[config.mk]
export PLATFORM = asap7
export DESIGN_NAME = hazard_run_ctrl
export DESIGN_NICKNAME = d
export VERILOG_FILES = /design/src/rtl/hazard_run_ctrl.sv
export SDC_FILE = /design/constraint.sdc
export NUM_CORES = 1
export LEC_CHECK = 0
export BUFFER_PORTS_ARGS = -buffer_cell BUFx2_ASAP7_75t_R
export CORE_MARGIN = 1
export CORE_UTILIZATION = 43
export CORNER = BC
export DETAILED_ROUTE_END_ITERATION = 6
export PLACE_DENSITY = 0.76
export SLEW_MARGIN = 30
export SYNTH_ARGS = -nofsm -noshare
export SYNTH_HDL_FRONTEND = slang
export SYNTH_SLANG_ARGS = --single-unit
[constraint.sdc]
# times in ps, capacitances in fF
create_clock -name clk -period 230 [get_ports clk]
set_clock_uncertainty 15 [all_clocks]
set_input_delay 57.5 -clock clk [delete_from_list [all_inputs] [get_ports clk]]
set_output_delay 57.5 -clock clk [all_outputs]
set_load 10 [all_outputs]
[src/rtl/hazard_run_ctrl.sv]
// Hazard, forwarding and debug run-control for the 5-stage core.
// Optional stall performance counter: define HAZARD_PERF_CNT_EN.
module hazard_run_ctrl #(
   parameter int DRAIN_CYCLES = 3,
   parameter int CNT_W        = 16
) (
   input  logic             clk,
   input  logic             rst,
   input  logic [4:0]       RsD,
   input  logic [4:0]       RtD,
   input  logic [4:0]       RsE,
   input  logic [4:0]       RtE,
   input  logic [4:0]       WriteRegE,
   input  logic [4:0]       WriteRegM,
   input  logic [4:0]       WriteRegW,
   input  logic             RegWriteE,
   input  logic             RegWriteM,
   input  logic             RegWriteW,
   input  logic             MemtoRegE,
   input  logic             MemtoRegM,
   input  logic             BranchD,
   input  logic             halt_req,
   input  logic             step_req,
   input  logic             resume,
   output logic             StallF,
   output logic             StallD,
   output logic             FlushE,
   output logic             ForwardAD,
   output logic             ForwardBD,
   output logic [1:0]       ForwardAE,
   output logic [1:0]       ForwardBE,
   output logic             halted,
   output logic [CNT_W-1:0] stall_cnt
);

   localparam int DLOAD = (DRAIN_CYCLES < 1) ? 1 : DRAIN_CYCLES;
   localparam int DCW   = $clog2(DLOAD + 1);

   typedef enum logic [1:0] {
      RUN,
      DRAIN,
      HALT,
      STEP
   } state_t;

   state_t         state;
   logic [DCW-1:0] drainCnt;
   logic           forceStall;
   logic           lwStall;
   logic           brStall;
   logic           hz;

   function automatic logic [1:0] fwdSel(
      input logic [4:0] src,
      input logic       rwM,
      input logic [4:0] wrM,
      input logic       rwW,
      input logic [4:0] wrW
   );
      logic [1:0] sel;
      sel = 2'b00;
      if (src != 5'd0 && rwM && wrM == src) begin
         sel = 2'b10;
      end else if (src != 5'd0 && rwW && wrW == src) begin
         sel = 2'b01;
      end
      return sel;
   endfunction

   assign ForwardAE = fwdSel(RsE, RegWriteM, WriteRegM, RegWriteW, WriteRegW);
   assign ForwardBE = fwdSel(RtE, RegWriteM, WriteRegM, RegWriteW, WriteRegW);
   assign ForwardAD = (RsD != 5'd0) && RegWriteM && (WriteRegM == RsD);
   assign ForwardBD = (RtD != 5'd0) && RegWriteM && (WriteRegM == RtD);

   assign lwStall = MemtoRegE && ((RtE == RsD) || (RtE == RtD));
   assign brStall = BranchD &&
      ((RegWriteE && ((WriteRegE == RsD) || (WriteRegE == RtD))) ||
       (MemtoRegM && ((WriteRegM == RsD) || (WriteRegM == RtD))));
   assign hz = lwStall | brStall;

   // DRAIN/HALT force a bubble regardless of hz; RUN/STEP pass hz through.
   assign StallF = forceStall | hz;
   assign StallD = forceStall | hz;
   assign FlushE = forceStall | hz;

   always_ff @(posedge clk) begin
      if (!rst) begin
         state      <= RUN;
         drainCnt   <= '0;
         forceStall <= 1'b0;
         halted     <= 1'b0;
      end else begin
         case (state)
            RUN: begin
               if (halt_req) begin
                  state      <= DRAIN;
                  drainCnt   <= DCW'(DLOAD);
                  forceStall <= 1'b1;
               end
            end
            DRAIN: begin
               drainCnt <= drainCnt - DCW'(1);
               if (drainCnt <= DCW'(1)) begin
                  state  <= HALT;
                  halted <= 1'b1;
               end
            end
            HALT: begin
               if (resume) begin
                  state      <= RUN;
                  forceStall <= 1'b0;
                  halted     <= 1'b0;
               end else if (step_req) begin
                  state      <= STEP;
                  forceStall <= 1'b0;
                  halted     <= 1'b0;
               end
            end
            STEP: begin
               // Leave only once the stepped instruction actually advances.
               if (!hz) begin
                  state      <= DRAIN;
                  drainCnt   <= DCW'(DLOAD);
                  forceStall <= 1'b1;
               end
            end
            default: begin
               state      <= RUN;
               drainCnt   <= '0;
               forceStall <= 1'b0;
               halted     <= 1'b0;
            end
         endcase
      end
   end

`ifdef HAZARD_PERF_CNT_EN
   logic [CNT_W-1:0] perfCnt;

   always_ff @(posedge clk) begin
      if (!rst) begin
         perfCnt <= '0;
      end else if (hz && (state == RUN || state == STEP) && perfCnt != '1) begin
         perfCnt <= perfCnt + CNT_W'(1);
      end
   end

   assign stall_cnt = perfCnt;
`else
   assign stall_cnt = '0;
`endif

endmodule

Word level (Yosys, flattened, before mapping)
Index checks and enable logic that the tools add are counted.
Widths: inputs -> output; s select.
{"block": "classes", "n_shift": 0, "reduce_logical": 32, "div": 0, "bitwise": 2, "muxes": 20, "eq_ne": 17, "addsub": 1, "n_mul": 0, "magnitude_cmp": 1}
{"operator": "$eq 5x5->1", "n": 10}
{"operator": "$reduce_bool 5->1", "n": 4}
{"operator": "$mux 2", "n": 9}
{"operator": "$logic_and 1x1->1", "n": 16}
{"operator": "$pmux 2 s4", "n": 1}
{"operator": "$reduce_and 4->1", "n": 2}
{"operator": "$mux 1", "n": 7}
{"operator": "$ne 2x2->1 const B", "n": 3}
{"operator": "$pmux 2 s3", "n": 1}
{"operator": "$reduce_and 3->1", "n": 2}
{"operator": "$reduce_bool 3->1", "n": 2}
{"operator": "$eq 2x2->1 const B", "n": 2}
{"operator": "$logic_or 1x1->1", "n": 4}
{"operator": "$ne 3x3->1 const B", "n": 1}
{"operator": "$pmux 1 s3", "n": 1}
{"operator": "$eq 2x1->1 const B", "n": 1}
{"operator": "$le 2x1->1 const B", "n": 1}
{"operator": "$logic_not 2->1", "n": 1}
{"operator": "$or 1x1->1", "n": 2}
{"operator": "$pmux 1 s2", "n": 1}
{"operator": "$reduce_bool 2->1", "n": 1}
{"operator": "$sub 2x1->2 const B", "n": 1}
{"block": "totals", "output_inout_bits": 26, "latch_bits": 0, "register_bits": 6, "ramBits": 0, "romBits": 0, "memories": 0}

Depth between registers and ports, before layout
Gate-level depths: netlist of run 1.
{"block": "depth", "depth_word": 8, "mapped_depth": 7, "depth_no_buf": 6}

Worst setup path after synthesis of run 1
Ideal clock, no wire load.
{"block": "synth_timing", "kind": "input port to output port", "start": "input RsD[3]", "end": "output StallD", "stages": 6, "path_buffers": 1, "slack_ps": -55.8, "required_time_ps": 157.5, "arrival_ps": 213.3, "cell_sequence": "XNOR2x2 AND5x1 OA21x2 OA21x2 OR3x1 BUFx2"}
{"block": "synth_via", "elab_chain_cells": 7, "word_cells_on_any_way": 13, "classes_between": "eq/ne (3); bitwise (2); reduce/logical (8)"}
{"item": "start: declaration", "line": "9", "rtl": "input logic [4:0] RsD,"}
{"item": "$eq 5x5->1 (on tied branches)", "line": "77, 78"}
{"item": "$logic_or 1x1->1 (on tied branches)", "line": "77, 78"}
{"item": "$logic_and 1x1->1 (on tied branches)", "line": "77, 78"}
{"item": "$logic_or 1x1->1", "line": "77", "rtl": "((RegWriteE && ((WriteRegE == RsD) || (WriteRegE == RtD))) ||"}
{"item": "$logic_and 1x1->1", "line": "76", "rtl": "assign brStall = BranchD &&"}
{"item": "$or 1x1->1 *", "line": "79", "rtl": "assign hz = lwStall | brStall;"}
{"item": "$or 1x1->1 *"}
{"item": "end: declaration", "line": "26", "rtl": "output logic StallD,"}
Every way passes the cells marked *; elsewhere a longest branch is shown, timed or not.

Worst setup path in the final report of run 1
{"block": "layout_timing", "start": "input RtD[3]", "end": "output FlushE"}
{"block": "layout_via", "elab_chain_cells": 7, "word_cells_on_any_way": 13, "classes_between": "eq/ne (3); bitwise (2); reduce/logical (8)"}
{"item": "start: declaration", "line": "10", "rtl": "input logic [4:0] RtD,"}
{"item": "$eq 5x5->1 (on tied branches)", "line": "77, 78"}
{"item": "$logic_or 1x1->1 (on tied branches)", "line": "77, 78"}
{"item": "$logic_and 1x1->1 (on tied branches)", "line": "77, 78"}
{"item": "$logic_or 1x1->1", "line": "77"}
{"item": "$logic_and 1x1->1", "line": "76"}
{"item": "$or 1x1->1 *", "line": "79"}
{"item": "$or 1x1->1 *", "line": "84", "rtl": "assign FlushE = forceStall | hz;"}
{"item": "end: declaration", "line": "27", "rtl": "output logic FlushE,"}
Marked as above.

==> reports/qor.csv, run 1 <==
stage,metric,value,unit
run_status,outcome,"finished, violations left",
run_status,violated checks,setup timing,
global_routing,wire length of the first global-routing pass,746,µm
worst_setup_path,peak per-stage delay on the critical path,28,ps
synth,Avg Inst Size Synth,0.121,µm²
global_routing,total global-route track usage,8.47,%
drt,average vias per placed instance,5.91,
worst_hold_path,endpoint of the worst hold-timing path,drainCnt[0]$_SDFFE_PN0P_,
synth,number of warnings reported in the yosys synthesis log,1,
power,Static Leak,20.8,nW
worst_setup_path,reg-to-reg critical path startpoint,state[0]$_SDFFE_PN0P_,
die,die boundary width,8.49,µm
clock_tree,CTS buffer count,3,
power,power per unit of standard cell area,13800,nW/µm²
die,die area,72.1,µm²
global_routing,vias in the first global route,1630,
sta,Max Slew Vio Count,0,
clock_tree,clock transition at the registers of the reported paths,9,ps
clock_tree,clock latency on the worst-skew pair,26,ps
layout,number of nets in the finished design,268,
power,switching power summed over all nets,164,µW
global_routing,final global-route overflow total,0,
sta,Final Hold Viols,0,
sta,Fmax,3.75,GHz
sta,Final Setup Violations,7,
clock_tree,Max H-tree Level,1,
worst_setup_path,required time of the worst setup path,158,ps
drt,total M3 wirelength after detailed routing,240,µm
worst_setup_path,largest fanout on the critical path,4,
worst_hold_path,class of the tightest hold or removal check,reg -> reg,
power,highest ir drop seen on vdd,3.28,mV
sta,RSZ-0062 raised after global routing,yes,
synth,Post-Synthesis Cells,150,
global_routing,maximum number of pins on one net before global-route repair,8,
layout,layout cell share with drive strength beyond 1,64.1,%
sta,Tcrit/Tclk final,116,%
drt,Initial DRC Count,15,
power,design internal power,221,µW
sta,final worst-path setup slack,-36.6,ps
drt,post-route M2 wirelength,160,µm
die,total number of placement rows,23,
power,Sw Share,42.6,%
synth,flip-flop and latch count after synthesis,6,
die,core outline area,39.9,µm²
die,initial cell density of the core,45.5,%
worst_setup_path,worst reg2reg path endpoint,forceStall$_SDFFE_PN0P_,
worst_setup_path,Worst setup EP type,output port,
layout,antenna cells,0,
layout,"most common cell after layout, fill and taps aside",XNOR2x2,
drt,final WL,488,µm
worst_setup_path,register-to-register setup slack,50,ps
clock_tree,clock buffer depth,2,
placement,Setup Slack @ Placement,-44.1,ps
synth,area of the mapped netlist,18.1,µm²
placement,Detail Placement HPWL,359,µm
sta,Slew HR,85.5,%
sta,slew at the pin closest to its max-slew limit,46.4,ps
worst_setup_path,cells along the critical path,BUFx12f -> XNOR2x2 -> AND5x2 -> OA21x2 -> OA21x2 -> OR3x2 -> BUFx6f,
worst_setup_path,Worst Path Buf+Inv,2,
layout,"top library cells by usage in the layout, fill and taps aside","XNOR2x2, BUFx2, BUFx3",
worst_setup_path,depth of the worst register-to-register path,5,
clock_tree,clock tree from TritonCTS,built,
flow_run,Max-cap violations,0,
worst_setup_path,most used cell along the critical path,OA21x2,
power,sequential share of power,19.7,%
synth,portion of the post-synthesis area used by sequential elements,9.65,%
worst_hold_path,min-delay src,drainCnt[0]$_SDFFE_PN0P_,
worst_hold_path,Worst Hold Depth,1,
power,total chip power,385,µW
drt,first-pass iteration count of the detailed router,4,
power,combinational cell fraction of total power,72.3,%
worst_setup_path,"Largest delay share family, worst path",simple AND/OR/NAND/NOR gates,
worst_setup_path,critical path launch point type,input port,
clock_tree,Root Driver,BUFx2,
clock_tree,Clock Sink Count,6,
drt,M4 wire len,49,µm
die,top-level port count,72,
clock_tree,cts-stage hold buffer count,0,
layout,Synth-to-Final Area Change,53.4,%
drt,post-detailed-route wirelength per cell,1.83,µm
placement,IO buf count,55,
placement,routability congestion estimate,0.537,
worst_setup_path,"Worst Path Class, Setup",in -> out,
drt,number of vias after detailed routing,1573,
drt,total DRC errors in the routed layout,0,
sta,final critical-path required period,267,ps
synth,number of library cell types mapped by synthesis,30,
power,Clk network pwr share,8.0,%
worst_setup_path,master of the slowest instance on the critical path,OR3x2,
worst_setup_path,Crit path arrival time,194,ps
drt,"antenna viol nets, final",0,
die,Die Y,8.49,µm
timing repair:
action | 4_1_cts | 5_1_grt
pin swaps | 15 | 8
setup buffers | 1 | 2
endpoints found under the setup margin | 9 | 9
resized for setup | 88 | 5
worst max-delay path by stage:
stage / start / end / slack (ps) / cells past startpoint
after floorplan: RsD[3] / StallD / -35 / 6
after global placement: RsD[4] / FlushE / -44 / 7
after detailed placement: RsD[4] / StallD / -44 / 7
after CTS: WriteRegM[3] / StallD / -35 / 7
after global routing: RtD[3] / StallF / -39 / 7
final: RtD[3] / FlushE / -37 / 7
sequential cells by signal (all words and copies together), names as in the netlist:
signal      flops
drainCnt        2
state           2
forceStall      1
halted          1
per-layer routing:
| metal | share of wire, % | global-route usage [%] |
|---|---|---|
| M7 | 0 | 0 |
| M2 | 33 | 15.7 |
| M5 | 7.6 | 3.56 |
| M6 | 0 | 0 |
| M4 | 10 | 3.39 |
| M3 | 49 | 18.4 |
logic make-up after synthesis:
group           count (synthesis)  synth area share [%]
simple gates                   40                  21.9
flops                           6                  9.65
compound gates                 21                  14.3
xor+xnor                       47                  42.2
buf+inv                        35                  11.7
other cells                     1                 0.241
area by class of cell:
class	count	area, µm²
Multi-Input combinational cell	108	14.8
Sequential cell	6	1.75
Fill cell	180	12.1
Timing Repair Buffer	72	8.34
Tap cell	46	1.34
Clock buffer	3	0.219
Tie cell	16	0.700
Inverter	15	0.714
synthesized netlist by cell type:
master / n / share of area, %
AO22x1: 1 / 0.72
XOR2x2: 1 / 0.88
NAND2x1: 3 / 1.4
OA222x2: 1 / 0.96
AOI22x1: 1 / 0.80
AND4x1: 4 / 2.3
BUFx2: 20 / 8.0
OA21x2: 4 / 2.3
XNOR2x2: 38 / 34
OR4x1: 2 / 1.1
AO21x2: 2 / 1.1
AND5x1: 7 / 4.5
DFFHQNx1: 6 / 9.6
OR5x1: 3 / 1.9
AO21x1: 3 / 1.4
NOR3x1: 1 / 0.88
AOI221x1: 1 / 1.1
OA211x2: 3 / 1.9
AOI21x1: 1 / 0.64
TIELOx1: 1 / 0.24
OR3x1: 1 / 0.48
AO221x1: 1 / 0.80
OAI21x1: 2 / 1.3
INVx1: 15 / 3.6
XNOR2x1: 8 / 7.7
OR3x2: 2 / 1.1
AND3x1: 10 / 4.8
OA31x2: 1 / 1.2
NOR2x1: 3 / 1.4
AND2x2: 4 / 1.9
power groups by stage:
stage / Combinational (mW) / Clock, mW / Sequential (mW)
final: 0.278 / 0.0310 / 0.0757
after global routing: 0.286 / 0.0337 / 0.0763
after CTS: 0.274 / 0.0315 / 0.0756
after detailed placement: 0.244 / 0 / 0.0766
after global placement: 0.243 / 0 / 0.0767
after floorplan: 0.211 / 0 / 0.0719
through the flow:
stage | area [µm²] | TNS, ps | util (%) | hold WS, ps | cells
after floorplan | 19.2 | -109 | - | 26.8 | 165
after global placement | 24.1 | -320 | 60.4 | 28.0 | 260
after detailed placement | 24.1 | -321 | 60.4 | 28.5 | 260
after CTS | 27.3 | -170 | 68.5 | 28.3 | 264
after global routing | 27.8 | -220 | 69.7 | 29.6 | 266
final | 27.8 | -201 | 69.7 | 28.3 | 266
Note: power is estimated with default switching activity, not from simulation.
==> inputs of run 2 (changes only) <==
- CORE_UTILIZATION: 43 -> 48
- PLACE_DENSITY: 0.76 -> 0.81
- clock period: 230 -> 290 ps (I/O delays scaled with it)
==> run 2 against run 1 <==
The run still ends with setup timing unresolved. Worst setup slack better by 30 ps. First-iteration DRC count fell by 20%. Largest cell class unchanged. Critical path type unchanged. Wire length down 7.2%.
==> reports/qor.csv, run 2 (same netlist as run 1, synthesis figures left out) <==
stage,metric,value,unit
sta,slew at the pin closest to its max-slew limit,47.0,ps
die,total number of placement rows,22,
drt,"antenna viol nets, final",0,
drt,total DRC errors in the routed layout,0,
sta,final worst-path setup slack,-6.74,ps
die,top-level port count,72,
worst_setup_path,cells along the critical path,BUFx6f -> XNOR2x1 -> AND5x2 -> OA21x2 -> OA21x2 -> OR3x2 -> BUFx6f,
sta,Total Neg Setup Slack,-19.7,ps
die,Die Y,8.15,µm
layout,"most common cell after layout, fill and taps aside",XNOR2x2,
drt,post-detailed-route wirelength per cell,1.72,µm
drt,final WL,453,µm
drt,M4 wire len,56,µm
global_routing,total global-route track usage,8.33,%
sta,Fmax,3.37,GHz
global_routing,wire length of the first global-routing pass,719,µm
worst_setup_path,required time of the worst setup path,203,ps
worst_setup_path,Worst setup EP type,output port,
layout,"top library cells by usage in the layout, fill and taps aside","XNOR2x2, BUFx2, TIELOx1, BUFx3",
layout,"non-filler cells, final",264,
die,die boundary width,8.15,µm
worst_hold_path,class of the tightest hold or removal check,reg -> reg,
layout,antenna cells,0,
worst_hold_path,Worst Hold Depth,1,
power,highest ir drop seen on vdd,2.28,mV
clock_tree,clock buffer depth,2,
layout,footprint of the multi-input gates,14.7,µm²
layout,number of inserted filler cells in the final layout,179,
sta,final hold slack,28.8,ps
power,total chip power,303,µW
sta,final critical-path required period,297,ps
clock_tree,clock tree from TritonCTS,built,
global_routing,vias in the first global route,1592,
flow_run,Max-cap violations,0,
worst_setup_path,largest fanout on the critical path,4,
drt,number of vias after detailed routing,1603,
power,Static Leak,19.6,nW
worst_setup_path,critical path launch point type,input port,
clock_tree,clock latency on the worst-skew pair,26,ps
worst_setup_path,reg-to-reg critical path startpoint,state[0]$_SDFFE_PN0P_,
sta,Max Slew Vio Count,0,
worst_setup_path,worst reg2reg path endpoint,forceStall$_SDFFE_PN0P_,
layout,Synth-to-Final Area Change,49.0,%
worst_setup_path,depth of the worst register-to-register path,5,
layout,Largest regs,"drainCnt (2), state (2)",
worst_setup_path,"Largest delay share family, worst path",simple AND/OR/NAND/NOR gates,
power,power per unit of standard cell area,11200,nW/µm²
clock_tree,CTS buffer count,3,
sta,Slew HR,85.3,%
clock_tree,Clock Sink Count,6,
run_status,outcome,"finished, violations left",
sta,RSZ-0062 raised after global routing,yes,
worst_setup_path,master of the slowest instance on the critical path,OR3x2,
die,die area,66.4,µm²
worst_hold_path,endpoint of the worst hold-timing path,drainCnt[0]$_SDFFE_PN0P_,
sta,Tcrit/Tclk final,102,%
placement,routability congestion estimate,0.516,
layout,layout cell share with drive strength beyond 1,62.7,%
drt,total M3 wirelength after detailed routing,222,µm
placement,Inst Count DP,260,
run_status,violated checks,setup timing,
worst_hold_path,min-delay src,drainCnt[0]$_SDFFE_PN0P_,
worst_setup_path,register-to-register setup slack,110,ps
layout,number of nets in the finished design,268,
drt,Initial DRC Count,12,
die,core outline area,36.2,µm²
die,initial cell density of the core,50.0,%
clock_tree,clock transition at the registers of the reported paths,10,ps
global_routing,maximum number of pins on one net before global-route repair,8,
sta,Final Hold Viols,0,
worst_setup_path,peak per-stage delay on the critical path,28,ps
placement,Detail Placement HPWL,385,µm
drt,first-pass iteration count of the detailed router,2,
worst_setup_path,Worst Path Buf+Inv,2,
global_routing,final global-route overflow total,0,
clock_tree,Max H-tree Level,1,
clock_tree,Root Driver,BUFx2,
drt,average vias per placed instance,6.07,
drt,post-route M2 wirelength,136,µm
layout,Reg area,1.75,µm²
worst_setup_path,"Worst Path Class, Setup",in -> out,
sta,Final Setup Violations,3,
placement,IO buf count,55,
worst_setup_path,Crit path arrival time,209,ps
## run 2: cell types whose count changed in the layout (fill, tap and decap cells not counted)
cell,previous run,this run
BUFx12f,8,5
BUFx4f,3,5
AND4x2,2,1
BUFx6f,16,14
INVx1,12,14
BUFx2,29,35
INVx2,2,1
AND4x1,2,3
BUFx3,19,16
INVx3,1,0
## run 2: final cells by class
type / count / area share [%]
clock buffers: 3 / 0.809
well taps: 44 / 4.75
repair buffers: 72 / 28.4
flip-flops and latches: 6 / 6.47
inverters: 15 / 2.48
multi-input cells: 108 / 54.5
tie cells: 16 / 2.59
## run 2: timing repair
item | in CTS | in global routing
endpoints found under the hold margin | 0 | 0
gates resized for setup | 54 | 14
pin swaps | 9 | 13
hold buffers | 0 | 0
setup buffers | 0 | 1
setup endpoints to repair | 5 | 5
## run 2: worst max path at each step
| stage | slack, ps | cells after the start | endpoint | start |
|---|---|---|---|---|
| after floorplan | -5 | 6 | StallD | RsD[3] |
| after global placement | -16 | 7 | StallD | WriteRegM[3] |
| after detailed placement | -16 | 7 | StallD | WriteRegM[3] |
| after CTS | -6 | 7 | StallD | WriteRegM[3] |
| after global routing | -9 | 7 | StallF | WriteRegM[4] |
| final | -7 | 7 | StallF | RtD[4] |
## run 2: report_power, final
part | internal [mW] | switching [mW] | total, mW
registers | 0.0481 | 0.0119 | 0.0600
logic | 0.111 | 0.107 | 0.218
clock network | 0.0137 | 0.0110 | 0.0248
## run 2: per-layer routing
metal  track usage, %  share of wire, %  vias up
M1                  -                 -      615
M2               16.2                30      807
M3               17.5                49      136
M4               3.34                12       45
M5               3.51               8.4        0
M6                  0                 0        0
M7                  0                 0        -
## run 2: stage by stage
stage	utilization, %	instance area, µm²	worst slack [ps]
after global placement	67.2	24.3	-15.8
after CTS	72.6	26.3	-6.40
final	74.6	27.0	-6.74
after global routing	74.6	27.0	-9.22
after floorplan	-	19.1	-5.25
after detailed placement	67.2	24.3	-15.9
